$ cat src/rtl/whack_pkg.sv
// Shared types, default parameter values and the LFSR step for the whack-a-mole game.
package whack_pkg;

  typedef enum logic [2:0] {
    ST_IDLE = 3'd0,
    ST_ARM  = 3'd1,
    ST_WAIT = 3'd2,
    ST_HIT  = 3'd3,
    ST_MISS = 3'd4,
    ST_OVER = 3'd5
  } state_e;

  localparam int DEF_N_MOLES    = 7;
  localparam int DEF_GAME_TICKS = 60000;
  localparam int DEF_ROUND_BASE = 5000;
  localparam int DEF_ROUND_STEP = 1000;
  localparam int DEF_ROUND_MIN  = 2000;
  localparam int DEF_LEVEL_PTS  = 5;
  localparam int DEF_MAX_LIT    = 4;
  localparam int DEF_LIVES      = 3;
  localparam int DEF_SCORE_W    = 8;

  // Value loaded at reset and when a zero seed is supplied (zero would lock up).
  localparam logic [15:0] LFSR_INIT = 16'hACE1;

  // One Fibonacci step with taps 16,14,13,11 (bit indices 15,13,12,10).
  function automatic logic [15:0] lfsr_next(input logic [15:0] cur);
    return {cur[14:0], cur[15] ^ cur[13] ^ cur[12] ^ cur[10]};
  endfunction

endpackage

$ cat src/rtl/mole_pattern_pick.sv
// Free-running LFSR plus a picker that turns its low bits into a pattern with
// exactly num_lit bits set.
module mole_pattern_pick
  import whack_pkg::*;
#(
  parameter int N_MOLES = DEF_N_MOLES
) (
  input  logic               clk,
  input  logic               rst_n,
  input  logic               ena,
  input  logic               load,
  input  logic [15:0]        seed,
  input  logic [4:0]         num_lit,
  output logic [N_MOLES-1:0] pick
);

  logic [15:0] lfsr_q;
  logic [15:0] lfsr_d;
  logic [4:0]  cnt_s;

  // Reseed on game start, otherwise advance once per enabled cycle
  always_comb begin
    lfsr_d = lfsr_q;
    if (ena) begin
      if (load) begin
        lfsr_d = (seed == 16'h0000) ? LFSR_INIT : seed;
      end else begin
        lfsr_d = lfsr_next(lfsr_q);
      end
    end else begin
      lfsr_d = lfsr_q;
    end
  end

  // LFSR register
  always_ff @(posedge clk or negedge rst_n) begin
    if (!rst_n) begin
      lfsr_q <= LFSR_INIT;
    end else begin
      lfsr_q <= lfsr_d;
    end
  end

  // Take the lowest set bits first, then top up with the lowest clear bits
  always_comb begin
    cnt_s = 5'd0;
    pick  = '0;
    for (int i = 0; i < N_MOLES; i++) begin
      if (lfsr_q[i] && (cnt_s < num_lit)) begin
        pick[i] = 1'b1;
        cnt_s   = cnt_s + 5'd1;
      end else begin
        cnt_s = cnt_s;
      end
    end
    for (int i = 0; i < N_MOLES; i++) begin
      if (!lfsr_q[i] && (cnt_s < num_lit)) begin
        pick[i] = 1'b1;
        cnt_s   = cnt_s + 5'd1;
      end else begin
        cnt_s = cnt_s;
      end
    end
  end

endmodule

$ cat src/rtl/whack_game_param.sv
// Whack-a-mole game controller: rounds of lit moles, scoring, lives, levels and
// an overall game timer. All outputs are registered.
module whack_game_param
  import whack_pkg::*;
#(
  parameter int N_MOLES    = DEF_N_MOLES,
  parameter int GAME_TICKS = DEF_GAME_TICKS,
  parameter int ROUND_BASE = DEF_ROUND_BASE,
  parameter int ROUND_STEP = DEF_ROUND_STEP,
  parameter int ROUND_MIN  = DEF_ROUND_MIN,
  parameter int LEVEL_PTS  = DEF_LEVEL_PTS,
  parameter int MAX_LIT    = DEF_MAX_LIT,
  parameter int LIVES      = DEF_LIVES,
  parameter int SCORE_W    = DEF_SCORE_W
) (
  input  logic               clk,
  input  logic               rst_n,
  input  logic               ena,
  input  logic               start,
  input  logic [N_MOLES-1:0] btn,
  input  logic [15:0]        seed,
  output logic [N_MOLES-1:0] pattern,
  output logic [SCORE_W-1:0] score,
  output logic [2:0]         lives_left,
  output logic [2:0]         level,
  output logic               game_over,
  output logic               hit_pulse,
  output logic               miss_pulse
);

  state_e               state_q, state_d;
  logic [15:0]          game_tmr_q, game_tmr_d;
  logic [15:0]          round_tmr_q, round_tmr_d;
  logic [SCORE_W-1:0]   score_q, score_d;
  logic [2:0]           lives_q, lives_d;
  logic [2:0]           level_q, level_d;
  logic [N_MOLES-1:0]   mask_q, mask_d;
  logic [N_MOLES-1:0]   pattern_q, pattern_d;
  logic                 hit_q, hit_d;
  logic                 miss_q, miss_d;
  logic                 over_q, over_d;
  logic [N_MOLES-1:0]   btn_prev_q;
  logic                 start_prev_q;

  logic [N_MOLES-1:0]   btn_rise_s;
  logic [N_MOLES-1:0]   mask_next_s;
  logic [N_MOLES-1:0]   pick_s;
  logic [4:0]           num_lit_s;
  logic                 start_rise_s;
  logic                 load_s;
  logic                 active_s;

  // Difficulty level from score, capped at 7.
  function automatic logic [2:0] level_of(input logic [SCORE_W-1:0] s);
    int unsigned q;
    q = 32'(s) / LEVEL_PTS;
    return (q > 32'd7) ? 3'd7 : q[2:0];
  endfunction

  // Moles to light this round: level+1, capped at MAX_LIT.
  function automatic logic [4:0] num_lit_of(input logic [2:0] lv);
    int unsigned n;
    n = 32'(lv) + 32'd1;
    if (n > MAX_LIT) begin
      n = MAX_LIT;
    end else begin
      n = n;
    end
    return n[4:0];
  endfunction

  // Round length shrinks with level, never below ROUND_MIN and never wrapping.
  function automatic logic [15:0] round_len_of(input logic [2:0] lv);
    int unsigned rl_sub, rl_len;
    rl_sub = 32'(lv) * ROUND_STEP;
    if (rl_sub < ROUND_BASE) begin
      rl_len = ROUND_BASE - rl_sub;
    end else begin
      rl_len = 32'd0;
    end
    if (rl_len < ROUND_MIN) begin
      rl_len = ROUND_MIN;
    end else begin
      rl_len = rl_len;
    end
    return rl_len[15:0];
  endfunction

  assign btn_rise_s   = btn & ~btn_prev_q;
  assign start_rise_s = start & ~start_prev_q;
  assign mask_next_s  = mask_q | (btn_rise_s & pattern_q);
  assign active_s     = (state_q == ST_ARM) || (state_q == ST_WAIT) ||
                        (state_q == ST_HIT) || (state_q == ST_MISS);
  assign load_s       = ena && start_rise_s &&
                        ((state_q == ST_IDLE) || (state_q == ST_OVER));
  assign num_lit_s    = num_lit_of(level_d);

  mole_pattern_pick #(.N_MOLES(N_MOLES)) u_pick (
    .clk     (clk),
    .rst_n   (rst_n),
    .ena     (ena),
    .load    (load_s),
    .seed    (seed),
    .num_lit (num_lit_s),
    .pick    (pick_s)
  );

  // Next-state and datapath decisions; nothing moves while ena is low
  always_comb begin
    state_d     = state_q;
    game_tmr_d  = game_tmr_q;
    round_tmr_d = round_tmr_q;
    score_d     = score_q;
    lives_d     = lives_q;
    mask_d      = mask_q;
    hit_d       = 1'b0;
    miss_d      = 1'b0;
    if (ena) begin
      case (state_q)
        ST_IDLE, ST_OVER: begin
          if (start_rise_s) begin
            game_tmr_d = 16'(GAME_TICKS);
            score_d    = '0;
            lives_d    = 3'(LIVES);
            state_d    = ST_ARM;
          end else begin
            state_d = state_q;
          end
        end
        ST_ARM: begin
          round_tmr_d = round_len_of(level_q);
          mask_d      = '0;
          state_d     = ST_WAIT;
        end
        ST_WAIT: begin
          mask_d      = mask_next_s;
          round_tmr_d = (round_tmr_q != 16'd0) ? (round_tmr_q - 16'd1) : 16'd0;
          // A wrong press beats completion, which beats round expiry
          if (|(btn_rise_s & ~pattern_q)) begin
            state_d = ST_MISS;
          end else if (mask_next_s == pattern_q) begin
            state_d = ST_HIT;
          end else if (round_tmr_q <= 16'd1) begin
            state_d = ST_MISS;
          end else begin
            state_d = ST_WAIT;
          end
        end
        ST_HIT: begin
          score_d = (&score_q) ? score_q : (score_q + SCORE_W'(1));
          hit_d   = 1'b1;
          state_d = ST_ARM;
        end
        ST_MISS: begin
          lives_d = (lives_q != 3'd0) ? (lives_q - 3'd1) : 3'd0;
          miss_d  = 1'b1;
          state_d = (lives_d == 3'd0) ? ST_OVER : ST_ARM;
        end
        default: begin
          state_d = ST_IDLE;
        end
      endcase
      // Game timer runs only while playing and its expiry overrides every other exit
      if (active_s) begin
        game_tmr_d = (game_tmr_q != 16'd0) ? (game_tmr_q - 16'd1) : 16'd0;
        if (game_tmr_q <= 16'd1) begin
          state_d = ST_OVER;
        end else begin
          state_d = state_d;
        end
      end else begin
        game_tmr_d = game_tmr_d;
      end
    end else begin
      state_d = state_q;
    end
  end

  // Output-side values derived from the next state so they register in step with it
  always_comb begin
    level_d = level_of(score_d);
    over_d  = (state_d == ST_OVER);
    if (ena && (state_d == ST_ARM)) begin
      pattern_d = pick_s;
    end else if ((state_d == ST_IDLE) || (state_d == ST_OVER)) begin
      pattern_d = '0;
    end else begin
      pattern_d = pattern_q;
    end
  end

  // State and datapath registers; button/start samplers update even when ena is low
  always_ff @(posedge clk or negedge rst_n) begin
    if (!rst_n) begin
      state_q      <= ST_IDLE;
      game_tmr_q   <= 16'd0;
      round_tmr_q  <= 16'd0;
      score_q      <= '0;
      lives_q      <= 3'(LIVES);
      level_q      <= 3'd0;
      mask_q       <= '0;
      pattern_q    <= '0;
      hit_q        <= 1'b0;
      miss_q       <= 1'b0;
      over_q       <= 1'b0;
      btn_prev_q   <= '0;
      start_prev_q <= 1'b0;
    end else begin
      state_q      <= state_d;
      game_tmr_q   <= game_tmr_d;
      round_tmr_q  <= round_tmr_d;
      score_q      <= score_d;
      lives_q      <= lives_d;
      level_q      <= level_d;
      mask_q       <= mask_d;
      pattern_q    <= pattern_d;
      hit_q        <= hit_d;
      miss_q       <= miss_d;
      over_q       <= over_d;
      btn_prev_q   <= btn;
      start_prev_q <= start;
    end
  end

  assign pattern    = pattern_q;
  assign score      = score_q;
  assign lives_left = lives_q;
  assign level      = level_q;
  assign game_over  = over_q;
  assign hit_pulse  = hit_q;
  assign miss_pulse = miss_q;

endmodule

$ cat config.mk
export PLATFORM = asap7
export DESIGN_NAME = whack_game_param
export DESIGN_NICKNAME = d
export VERILOG_FILES = /design/src/rtl/whack_pkg.sv /design/src/rtl/mole_pattern_pick.sv /design/src/rtl/whack_game_param.sv
export SDC_FILE = /design/constraint.sdc
export NUM_CORES = 1
export LEC_CHECK = 0
export BUFFER_PORTS_ARGS = -buffer_cell BUFx2_ASAP7_75t_R
export CORE_ASPECT_RATIO = 0.9
export CORE_MARGIN = 1
export CORE_UTILIZATION = 40
export CORNER = TC
export CTS_CLUSTER_SIZE = 10
export DETAILED_ROUTE_END_ITERATION = 12
export PLACE_DENSITY_LB_ADDON = 0.15
export RECOVER_POWER = 50
export SLEW_MARGIN = 15
export SYNTH_ARGS = -nofsm -noshare
export SYNTH_HDL_FRONTEND = slang
export SYNTH_SLANG_ARGS = --single-unit
$ cat constraint.sdc
# times in ps, capacitances in fF
create_clock -name clk -period 1120 [get_ports clk]
set_clock_uncertainty 5 [all_clocks]
set_input_delay 224 -clock clk [delete_from_list [all_inputs] [get_ports clk]]
set_output_delay 224 -clock clk [all_outputs]
set_load 2 [all_outputs]
# After elaboration in Yosys (flattened, before gate mapping)
# Cells that the tools add are included.
classes:
  add_sub_neg: 18
  multipliers: 1
  n_div: 1
  magnitude_cmp: 20
  n_eq_ne: 9
  mux: 64
  bitwise_logic: 11
  reduce_logical: 47
ops:
  columns: ["operator", "count"]
  rows:
  - ["$mux W16", 8]
  - ["$mux W32", 3]
  - ["$lt A5 B4 Y1", 12]
  - ["$mux W5", 12]
  - ["$add A5 B1 Y5 const B", 11]
  - ["$mux W3", 11]
  - ["$div A8 B3 Y32 const B", 1]
  - ["$gt A32 B3 Y1 const B", 1]
  - ["$le A16 B1 Y1 const B", 2]
  - ["$lt A32 B11 Y1 const B", 1]
  - ["$pmux W16 S2", 1]
  - ["$reduce_bool A16 Y1", 2]
  - ["$sub A16 B1 Y16 const B", 2]
  - ["$mux W8", 3]
  - ["$and A7 B7 Y7", 3]
  - ["$mux W1", 19]
  - ["$logic_and A1 B1 Y1", 17]
  - ["$logic_not A16 Y1", 1]
  - ["$pmux W8 S2", 1]
  - ["$pmux W3 S5", 1]
  - ["$mux W7", 2]
  - ["$not A7 Y7", 2]
  - ["$pmux W7 S2", 1]
  - ["$sub A13 B13 Y14 const A", 1]
  - ["30 further kinds", 53]
word_totals:
  regBits: 90
  in_bits: 27
  output_inout_bits: 24

# Longest topological paths before layout
# Gate-level depths: netlist of the first run.
logic_depth:
  depth_word: 54
  mapped_depth: 29

# Hierarchy
# From an unflattened synthesis of the first run, not the netlist that was laid out.
unflattened:
  cells_unflattened: 819
  hier_area_um2: 106.930
by_module_without_submodules:
  columns: ["mod", "instances", "cells_each", "area_per_inst_um2"]
  rows:
  - ["whack_game_param", 1, 500, 68.788]
  - ["mole_pattern_pick", 1, 319, 38.141]

# Worst setup path before layout of the first run
# OpenSTA, ideal clock, no wires.
synth_timing:
  path_kind: "in2reg"
  startpoint: "input ena"
  endpoint: "register pattern_q[3] (netlist: pattern[3])"
  setup_time_ps: 8.5
  t_arrival_ps: 1036.7
  required_time_ps: 1106.5
  path_slack_ps: 69.8
  stages: 27
  n_path_buf: 2
  path_cell_list: "INVx1 -> OR4x1 -> BUFx6f -> NAND2x1 -> OA21x2 -> INVx2 -> BUFx6f -> OR4x1 -> NAND2x1 -> OA22x2 -> OA31x2 -> NAND2x1 -> OR3x1 -> OA211x2 -> XNOR2x1 -> AO21x2 -> AO21x2 -> AO22x1 -> OA31x2 -> AO211x2 -> AO32x1 -> AO211x2 -> NAND3x2 -> XNOR2x2 -> OA31x2 -> OA211x2 -> OA211x2"
synth_between:
  elab_chain_len: 41
  elab_cells_between_ends: 58
synth_lines:
  columns: ["element", "line_no", "rtl"]
  rows:
  - ["from (decl)", "whack_game_param.sv:18", "input logic ena,"]
  - ["$mux W8 (*)", "whack_game_param.sv:118", "if (ena) begin"]
  - ["net score_d[5]", "whack_game_param.sv:34", "logic [SCORE_W-1:0] score_q, score_d;"]
  - ["$div A8 B3 Y32 (*)", "whack_game_param.sv:56", "q = 32'(s) / LEVEL_PTS;"]
  - ["$gt A32 B3 Y1", "whack_game_param.sv:57", "return (q > 32'd7) ? 3'd7 : q[2:0];"]
  - ["$mux W3 (*)", "whack_game_param.sv:57", null]
  - ["$add A3 B1 Y4 (*)", "whack_game_param.sv:63", "n = 32'(lv) + 32'd1;"]
  - ["$gt A4 B3 Y1", "whack_game_param.sv:64", "if (n > MAX_LIT) begin"]
  - ["$mux W4 (*)", "whack_game_param.sv:64", null]
  - ["[... 26 more ...]", null, null]
  - ["$mux W5", "mole_pattern_pick.sv:57", "if (!lfsr_q[i] && (cnt_s < num_lit)) begin"]
  - ["$lt A5 B4 Y1", "mole_pattern_pick.sv:57", null]
  - ["$logic_and A1 B1 Y1", "mole_pattern_pick.sv:57", null]
  - ["$mux W5", "mole_pattern_pick.sv:57", null]
  - ["$lt A5 B4 Y1", "mole_pattern_pick.sv:57", null]
  - ["$logic_and A1 B1 Y1", "mole_pattern_pick.sv:57", null]
  - ["$mux W1 (*)", "mole_pattern_pick.sv:57", null]
  - ["$mux W7 (*)", "whack_game_param.sv:183", "if (ena && (state_d == ST_ARM)) begin"]
  - ["to (signal assigned)", "whack_game_param.sv:216", "pattern_q <= pattern_d;"]
  - ["to (decl)", "whack_game_param.sv:38", "logic [N_MOLES-1:0] pattern_q, pattern_d;"]
# The timed path passes the listed nets; every way through them passes the cells marked *.
# A chain may end at the register's enable or synchronous reset.

# Worst setup path in the final report of the first run
layout_timing:
  startpoint: "input ena"
  endpoint: "register pattern_q[3] (netlist: pattern[3])"
layout_between:
  elab_chain_len: 41
  elab_cells_between_ends: 58
layout_lines:
  columns: ["element", "line_no", "rtl"]
  rows:
  - ["$mux W8", "whack_game_param.sv:118", null]
  - ["$div A8 B3 Y32", "whack_game_param.sv:56", null]
  - ["$gt A32 B3 Y1", "whack_game_param.sv:57", null]
  - ["$mux W3", "whack_game_param.sv:57", null]
  - ["$add A3 B1 Y4", "whack_game_param.sv:63", null]
  - ["$gt A4 B3 Y1", "whack_game_param.sv:64", null]
  - ["$mux W4", "whack_game_param.sv:64", null]
  - ["$lt A1 B4 Y1", "mole_pattern_pick.sv:49", "if (lfsr_q[i] && (cnt_s < num_lit)) begin"]
  - ["[... 25 more ...]", null, null]
  - ["$mux W5", "mole_pattern_pick.sv:57", null]
  - ["$lt A5 B4 Y1", "mole_pattern_pick.sv:57", null]
  - ["$logic_and A1 B1 Y1", "mole_pattern_pick.sv:57", null]
  - ["$mux W5", "mole_pattern_pick.sv:57", null]
  - ["$lt A5 B4 Y1", "mole_pattern_pick.sv:57", null]
  - ["$logic_and A1 B1 Y1", "mole_pattern_pick.sv:57", null]
  - ["$mux W1", "mole_pattern_pick.sv:57", null]
  - ["$mux W7", "whack_game_param.sv:183", null]
# Parallel ways exist; a longest one is shown, timed or not.

==> metrics.md, run 1 <==
| Metric | Value |
|---|---|
| Status | complete, no violations |
| Final TNS setup | 0 ps |
| Worst Hold Depth | 1 |
| Filler cells | 1,320 |
| Die area | 320 um^2 |
| Port Buffers | 50 |
| CTS buffer count | 9 |
| Post-DP HPWL | between 1.5 and 2 mm |
| CP Launch Type | input pin |
| Num ports | 51 |
| Crit end category | register |
| FF-to-FF path depth | 26 |
| Drt pass-1 iters | 4 |
| Final Cycle Share | 95.8% |
| Std-Cell Core Area | 248 um^2 |
| Layout net count | slightly above 900 |
| Netlist Area Pre-Place | 101 um^2 |
| WS Path Type | in -> reg |
| HP Class | reg -> reg |
| Register area share after synthesis | between 30% and 40% |
| Drt total wl | 2.25 mm |
| Data arrival time of the worst path | 1130 ps |
| Final setup vio count | 0 |
| Primary FF master, synth | DFFASRHQNx1 |
| F_max | 932 MHz |
| Post-Place Worst Slack | roughly 4.4 ps |
| Clk Latency, worst-skew pair | 68 ps |
| Setup WS post-layout | 46.9 ps |
| # rows | 55 |
| Final ANT Viol Nets | 0 |
| Routed via count | 7,848 |
| CTS Root Buffer Type | BUFx4 |
| # diodes | 0 |
| Max_slew headroom | 15.2% |
| PwrDens | roughly 7200 mW/mm^2 |
| Pins Over Slew Limit | 0 |
| Drc violations | 0 |
| Via/cell ratio | approximately 7.9 |
| Unrepaired setup endpoints after global routing | false |
| Synth Warn # | 1 |
| Crit path required time | approximately 1200 ps |
| CTS tree | built |
| Worst Tran Pin Value | about 270 ps |
| Clock Sinks | 90 |
| All-Layer GR Usage | 8.65% |
| Die height | between 15 and 20 um |
| Final Power | between 0.8 and 0.9 mW |
| Drt initial violations | 199 |
| VDD IR-drop max | 4.74 mV |
| Die extent in x | about 19 um |
| Max clock buf depth | 2 |
| Seq cells post-synth | 90 |
| Area delta synth->final | 10.9% |
| Pin count of the biggest net entering global routing | 55 |
| Pleak | 80.4 nW |
| Cts repair resizes | 0 |
| Post CTS Setup Buffer Count | 0 |
| Share of post-route cells with drive strength above 1 | 27.1% |
| Largest cells by area after synthesis | DFFASRHQNx1 (34%), AO21x1 (6.1%), OAI21x1 (4.9%), AND3x1 (4.8%), NAND2x1 (4.4%) |
| Syn_area_per_cell | 0.134 um^2 |
| Wire per inst | roughly 2.3 um |
| Clk slew on worst S/H paths | 30 ps |
| Largest fanout on the critical path | 28 |
| Synth area leader | DFFASRHQNx1 |
| Max_cap viols | 0 |
| Async set-reset flop share out of synthesis | 100% |
| Starting density of the core | 40.7% |
| Placer congestion estimate | 0.577 |
| Cells after Synth | approximately 750 |
| Synth cell types | 48 |
| Tmin final | 1073 ps |
| Commonest cells after routing, fill and taps aside | DFFASRHQNx1 (90), TIEHIx1 (90), AO21x1 (70) |
| Hold Vio Cnt, Final | 0 |
| Hold_buf cts | 0 |
| Share of the synthesized area in the top cell type | 33.8% |
| Htree depth | 3 |
| GRT overflow | 0 |
| Global-route wire length before repair | between 3 and 4 mm |
| Vias in the first global route | 7,005 |
==> report_power, final <==
group	switching (mW)	leakage [nW]	internal (mW)
clock	0.0347	2.09	0.0228
combinational	0.324	63.2	0.263
sequential	0.0407	15.1	0.117
total	0.400	80.4	0.403
==> critical path, cell delays in order <==
cell and delay [ps]:
BUFx2 16, BUFx2 61, AND5x1 58, AOI21x1 11, OA21x2 32, BUFx6f 25, XNOR2x1 30, AO32x1 37
OR5x1 42, AND4x1 26, OR3x1 60, NAND2x1 45, AO221x1 40, OA21x2 29, OA31x2 32, NAND2x1 21
OR3x1 41, AO32x1 41, OAI21x1 26, AND3x1 31, AO211x2 31, NAND3x2 16, OA211x2 45, OA31x2 33
OR3x1 28, OA211x2 35
==> layout make-up <==
type,instances,area [um^2],area share (%)
multi-input cells,555,60.5,54.1
repair buffers,66,5.18,4.63
clock buffers,11,1.27,1.13
tie cells,90,3.94,3.52
inverters,71,3.25,2.91
clock inverters,5,0.452,0.404
well taps,110,3.21,2.87
flip-flops and latches,90,34.1,30.5
==> path summary, 6_finish.rpt <==
check,start,endpoint,slack (ps)
setup / recovery,ena,pattern[3],47
hold / removal,round_tmr_q[15],round_tmr_q[15],48
setup reg to reg,state_q[2],pattern[3],115
hold reg to reg,round_tmr_q[15],round_tmr_q[15],48
max in group asynchronous,rst_n,u_pick.lfsr_q[5],713
min in group asynchronous,rst_n,round_tmr_q[0],191
==> metal layers <==
metal / GRT usage (%) / vias up / routed length, um
M5: 1.18 / 0 / 26
M7: 0 / - / 0
M4: 2.32 / 25 / 180
M6: 0 / 0 / 0
M3: 16.6 / 393 / 1070
M1: - / 2939 / -
M2: 22.2 / 4491 / 974
==> logic make-up after synthesis <==
family,count (synthesis),synth area share (%)
adder cells (fa/ha/maj),1,0.130
AND/OR/NAND/NOR,264,24.5
XOR/XNOR,16,2.60
AO/OA/AOI/OAI,274,32.7
other,1,0.0433
buffers and inverters,105,6.20
flip-flops,90,33.8
==> Yosys cell counts (all sizes together) (7+ instances only) <==
cell / count
OAI22: 7
AO221: 9
OA211: 20
NOR2: 16
OR2: 10
DFFASRHQN: 90
OA31: 10
OAI21: 42
OR4: 13
AND2: 42
NAND2: 53
OR5: 15
INV: 71
AND3: 55
XNOR2: 14
AOI21: 33
AOI22: 8
OA21: 33
AO21: 72
AND4: 16
BUF: 34
OR3: 34
AO32: 14
==> state kept, by name (all words and copies together) (netlist names) <==
name / count
game_tmr_q: 16
round_tmr_q: 16
u_pick.lfsr_q: 16
score: 8
btn_prev_q: 7
mask_q: 7
pattern: 7
level: 3
lives_left: 3
state_q: 3
game_over: 1
hit_pulse: 1
miss_pulse: 1
start_prev_q: 1
==> through the flow <==
stage	cells	hold WS, ps	area (um^2)	util [%]
final	998	48.2	112	45.2
after global routing	998	51.2	112	45.2
after CTS	998	48.6	112	45.2
after detailed placement	982	49.6	110	44.5
after global placement	982	49.2	110	44.5
after floorplan	840	47.6	105	-
Note: power is estimated with default switching activity, not from simulation.
==> run 2: changes to the inputs <==
- CORE_ASPECT_RATIO: 0.9 -> 2
- clock period: 1120 -> 1080 ps (I/O delays scaled with it)
==> metrics.md, run 2 (synthesized netlist as in run 1, its figures left out) <==
| Metric | Value |
|---|---|
| Status | complete, no violations (unchanged) |
| Unrepaired setup endpoints after global routing | false (unchanged) |
| Cell internal pwr | 0.485 mW (was 0.403 mW) |
| Placed cells | 1,074 (was 982) |
| Grt M3 use | 23.1% (was 16.6%) |
| Via/cell ratio | 7.16 (was 7.86) |
| Final Core Density | 47.7% (was 45.2%) |
| Hold_buf cts | 0 (unchanged) |
| Drt initial violations | 161 (was 199) |
| Placed Area | 115 um^2 (was 110 um^2) |
| Wire per inst | 2.22 um (was 2.26 um) |
| CP max stage cell | OA211x2 (was BUFx2) |
| Starting density of the core | 40.8% (was 40.7%) |
| Gate power share | 73.7% (was 73.2%) |
| Max_cap viols | 0 (unchanged) |
| VDD IR-drop max | 5.69 mV (was 4.74 mV) |
| Hold Vio Cnt, Final | 0 (unchanged) |
| Pin count of the biggest net entering global routing | 58 (was 55) |
| Max_slew headroom | 11.8% (was 15.2%) |
| Peak per-stage delay on the critical path | 51 ps (was 61 ps) |
| Global-route wire length before repair | 3.83 mm (was 3.58 mm) |
| Port Buffers | 50 (unchanged) |
| Std-Cell Core Area | 247 um^2 (was 248 um^2) |
| Finished Layout Cells | 1,090 (was 998) |
| Max clock buf depth | 2 (unchanged) |
| Drc violations | 0 (unchanged) |
| Post-DP HPWL | 1.91 mm (was 1.70 mm) |
| Die extent in x | 13.2 um (was 18.7 um) |
| Drt pass-1 iters | 4 (unchanged) |
| GRT Max-Usage Layer | M3 (was M2) |
| M4 Track Usage GR | 1.59% (was 2.32%) |
| Pins Over Slew Limit | 0 (unchanged) |
| M2 usage | 16.7% (was 22.2%) |
| Die area | 324 um^2 (was 320 um^2) |
| Crit path required time | 1112 ps (was 1177 ps) |
| Part of the power in the clock network | 8.6% (was 7.2%) |
| Cts repair resizes | 0 (unchanged) |
| Routed via count | 7,806 (was 7,848) |
| # diodes | 0 (unchanged) |
| Hold slack final | 50.0 ps (was 48.2 ps) |
| Largest fanout on the critical path | 17 (was 28) |
| Final TNS setup | 0 ps (unchanged) |
| WS Path Type | in -> reg (unchanged) |
| Area delta synth->final | 17.0% (was 10.9%) |
| Switching part of the total | 47.4% (was 49.8%) |
| Sequential share of power | 17.7% (was 19.6%) |
| Drt total wl | 2.42 mm (was 2.25 mm) |
| CTS buffer count | 9 (unchanged) |
| Clk slew on worst S/H paths | 18 ps (was 30 ps) |
| F_max | a little under 1000 MHz |
| Regs by FF count | game_tmr_q (16), round_tmr_q (16), u_pick.lfsr_q (16) (unchanged) |
| Post-Place Worst Slack | 7.46 ps (was 4.43 ps) |
| Filler cells | 1,406 (was 1,320) |
| GRT overflow | 0 (unchanged) |
| Multi-input gate area | 60.5 um^2 (unchanged) |
| Num ports | 51 (unchanged) |
| Data arrival time of the worst path | 1059 ps (was 1130 ps) |
| CTS tree | built (unchanged) |
| Register area | 34.1 um^2 (unchanged) |
| All-Layer GR Usage | 9.29% (was 8.65%) |
| Vias in the first global route | 7,455 (was 7,005) |
| Pleak | 87.8 nW (was 80.4 nW) |
| Layout net count | 948 (was 910) |
| Clock Sinks | 90 (unchanged) |
| Share of post-route cells with drive strength above 1 | 30.1% (was 27.1%) |
| PwrDens | 7810 mW/mm^2 (was 7170 mW/mm^2) |
| Crit end category | register (unchanged) |
| Final instance area | 118 um^2 (was 112 um^2) |
| Final Cycle Share | 95.0% |
| Placer congestion estimate | 0.596 (was 0.577) |
| Setup WS post-layout | 53.7 ps (was 46.9 ps) |
| CTS Root Buffer Type | BUFx8 (was BUFx4) |
| Final ANT Viol Nets | 0 (unchanged) |
| Final Power | 0.922 mW (was 0.803 mW) |
| Tmin final | 1026 ps |
| Die height | 24.5 um (was 17.1 um) |
| HP Class | reg -> reg (unchanged) |
| Commonest cells after routing, fill and taps aside | DFFASRHQNx1 (90), TIEHIx1 (90), AO21x1 (70) (unchanged) |
| Clk Latency, worst-skew pair | 58 ps (was 68 ps) |
| Switching power total | 0.437 mW (was 0.400 mW) |
| Post CTS Setup Buffer Count | 0 (unchanged) |
| # rows | 82 (was 55) |
| CP Launch Type | input pin (unchanged) |
| Final setup vio count | 0 (unchanged) |
| Worst Tran Pin Value | 282 ps (was 271 ps) |
| Htree depth | 3 (unchanged) |
run 2: power by group through the flow:
stage	clock network (mW)	registers, mW	logic (mW)
floorplan	0	0.150	0.550
global placement	0	0.166	0.676
detailed placement	0	0.166	0.676
CTS	0.0804	0.164	0.677
global route	0.0839	0.167	0.708
finish	0.0792	0.164	0.680
run 2: cell type report:
| class | instances | area share (%) |
|---|---|---|
| Clock buffer | 11 | 1.68 |
| Clock inverter | 5 | 0.618 |
| Inverter | 71 | 2.75 |
| Multi-Input combinational cell | 555 | 51.2 |
| Sequential cell | 90 | 28.9 |
| Tap cell | 164 | 4.05 |
| Tie cell | 90 | 3.33 |
| Timing Repair Buffer | 104 | 7.41 |
run 2: worst max-delay path, delay by kind of cell:
kind / cells / cell delay, ps
AOI/OAI and AO/OA: 13 / 405
and+or+nand+nor: 8 / 252
buffers and inverters: 4 / 90
xor gates and xnor gates: 2 / 85
run 2: per-layer routing:
layer	vias to the layer above	routed length [um]
M7	-	0
M6	0	0
M5	0	91
M4	57	96
M3	245	1450
M2	4487	784
M1	3017	-
run 2: worst paths after layout:
path | start | end | slack [ps] | cells after the start
min in group asynchronous | rst_n | game_tmr_q[8] | 202 | 1
setup reg to reg | state_q[2] | pattern[3] | 106 | 26
hold reg to reg | round_tmr_q[15] | round_tmr_q[15] | 50 | 1
max in group asynchronous | rst_n | u_pick.lfsr_q[6] | 651 | 2
hold / removal | round_tmr_q[15] | round_tmr_q[15] | 50 | 1
setup / recovery | ena | pattern[3] | 54 | 27
==> run 3: changes to the inputs <==
- clock period: 1080 -> 1024 ps (I/O delays scaled with it)
==> metrics.md, run 3 (synthesized netlist as in run 1, its figures left out) <==
| Metric | Value |
|---|---|
| Status | finished, violations left (was complete, no violations) |
| Failing checks | slew limit |
| Global-route wire length before repair | 3.80 mm (was 3.83 mm) |
| Filler cells | 1,383 (was 1,406) |
| Via/cell ratio | 7.13 (was 7.16) |
| Die extent in x | 13.2 um (unchanged) |
| Final Power | 1.00 mW (was 0.922 mW) |
| Routed via count | 7,984 (was 7,806) |
| HP Class | reg -> reg (unchanged) |
| Regs by FF count | game_tmr_q (16), round_tmr_q (16), u_pick.lfsr_q (16) (unchanged) |
| CP max stage cell | OA211x2 (unchanged) |
| Hold_buf cts | 0 (unchanged) |
| Unrepaired setup endpoints after global routing | false (unchanged) |
| Vias in the first global route | 7,488 (was 7,455) |
| GRT overflow | 0 (unchanged) |
| CP Launch Type | input pin (unchanged) |
| Pleak | 92.2 nW (was 87.8 nW) |
| Port Buffers | 50 (unchanged) |
| Final ANT Viol Nets | 0 (unchanged) |
| Delay-heaviest family, CP | compound AO/OA/AOI/OAI gates (unchanged) |
| Clock Sinks | 90 (unchanged) |
| Drc violations | 0 (unchanged) |
| PwrDens | 8290 mW/mm^2 (was 7810 mW/mm^2) |
| Placed cells | 1,103 (was 1,074) |
| Final Cycle Share | 97.1% |
| CTS tree | built (unchanged) |
| Std-Cell Core Area | 247 um^2 (unchanged) |
| Hold Vio Cnt, Final | 0 (unchanged) |
| Worst Hold Depth | 1 (unchanged) |
| Pins Over Slew Limit | 80 (was 0) |
| Drt total wl | 2.41 mm (was 2.42 mm) |
| Num ports | 51 (unchanged) |
| Wire per inst | 2.15 um (was 2.22 um) |
| WS Path Type | in -> reg (unchanged) |
| Reg-to-reg critical path endpoint | pattern[3] (unchanged) |
| Buffers & Inverters on Critical Path | 5 (was 4) |
| Reg-to-reg slack, setup | 67 ps (was 106 ps) |
| Die height | 24.5 um (unchanged) |
| Worst Tran Pin Value | 445 ps (was 282 ps) |
| Final Core Density | 48.7% (was 47.7%) |
| Crit path required time | 1068 ps (was 1112 ps) |
| Post CTS Setup Buffer Count | 0 (unchanged) |
| Drt initial violations | 143 (was 161) |
| Area delta synth->final | 19.5% (was 17.0%) |
| Clk slew on worst S/H paths | 19 ps (was 18 ps) |
| Commonest cells after routing, fill and taps aside | DFFASRHQNx1 (90), TIEHIx1 (90), AO21x1 (70), BUFx3 (70), INVx1 (63) (was DFFASRHQNx1 (90), TIEHIx1 (90), AO21x1 (70)) |
| Cts repair resizes | 0 (unchanged) |
| Tmin final | 995 ps |
| FF-to-FF path depth | 27 (was 26) |
| F_max | 1010 MHz |
| Worst R2R Start | state_q[2] (unchanged) |
| Placer congestion estimate | 0.593 (was 0.596) |
| Share of post-route cells with drive strength above 1 | 32.4% (was 30.1%) |
| # rows | 82 (unchanged) |
| Largest fanout on the critical path | 13 (was 17) |
| Clk Latency, worst-skew pair | 58 ps (about the same) |
| All-Layer GR Usage | 9.15% (was 9.29%) |
| Starting density of the core | 40.8% (unchanged) |
| Post-DP HPWL | 1.92 mm (was 1.91 mm) |
| CTS buffer count | 9 (unchanged) |
| Max_slew headroom | -39.0% (was 11.8%) |
| Pin count of the biggest net entering global routing | 80 (was 58) |
| # diodes | 0 (unchanged) |
| End of the worst hold path | round_tmr_q[15] (unchanged) |
| Data arrival time of the worst path | 1039 ps (was 1059 ps) |
| CTS Root Buffer Type | BUFx8 (unchanged) |
| Placed Area | 118 um^2 (was 115 um^2) |
| Final setup vio count | 0 (unchanged) |
| Peak per-stage delay on the critical path | 47 ps (was 51 ps) |
| Layout net count | 977 (was 948) |
| Max_cap viols | 0 (unchanged) |
| Htree depth | 3 (unchanged) |
| Final TNS setup | 0 ps (unchanged) |
| Hold Path Origin | round_tmr_q[15] (unchanged) |
| Max clock buf depth | 2 (unchanged) |
| Finished Layout Cells | 1,119 (was 1,090) |
| VDD IR-drop max | 5.40 mV (was 5.69 mV) |
| Final instance area | 121 um^2 (was 118 um^2) |
| Die area | 324 um^2 (unchanged) |
| Crit end category | register (unchanged) |
| Drt pass-1 iters | 4 (unchanged) |
run 3: area by class of cell:
type | count | area (um^2) | area share (%)
Sequential cell | 90 | 34.1 | 28.3
Tie cell | 90 | 3.94 | 3.26
Multi-Input combinational cell | 555 | 60.5 | 50.2
Clock inverter | 5 | 0.729 | 0.604
Timing Repair Buffer | 133 | 11.3 | 9.37
Inverter | 71 | 3.27 | 2.71
Clock buffer | 11 | 1.98 | 1.64
Tap cell | 164 | 4.78 | 3.97
run 3: worst max-delay path by stage:
stage          startpoint         end  depth (start not counted)
2_1_floorplan         ena  pattern[3]                         27
5_1_grt               ena  pattern[3]                         28
3_3_place_gp          ena  pattern[3]                         28
4_1_cts               ena  pattern[3]                         28
3_5_place_dp          ena  pattern[3]                         28
6_report              ena  pattern[3]                         28
run 3: per-stage QoR:
step | setup WS, ps | hold WS (ps)
after floorplan | 9.24 | 47.6
after global placement | -18.6 | 50.0
after detailed placement | -20.7 | 50.3
after CTS | 38.0 | 49.8
after global routing | 10.4 | 51.5
final | 29.4 | 48.9
run 3: power by group:
group	total, mW	internal, mW	switching, mW
Clock	0.0822	0.0412	0.0411
Sequential	0.173	0.128	0.0442
Combinational	0.745	0.366	0.380
Total	1.00	0.535	0.465
run 3: per-layer routing:
metal | vias up | global-route usage [%] | wire length (um) | part of all wire [%]
M4 | 63 | 1.31 | 101 | 4.2
M2 | 4536 | 16.6 | 777 | 32
M7 | - | 0.244 | 7 | 0.29
M6 | 2 | 0 | 0 | 0
M5 | 2 | 2.92 | 85 | 3.5
M3 | 309 | 22.7 | 1440 | 60
M1 | 3072 | - | - | -
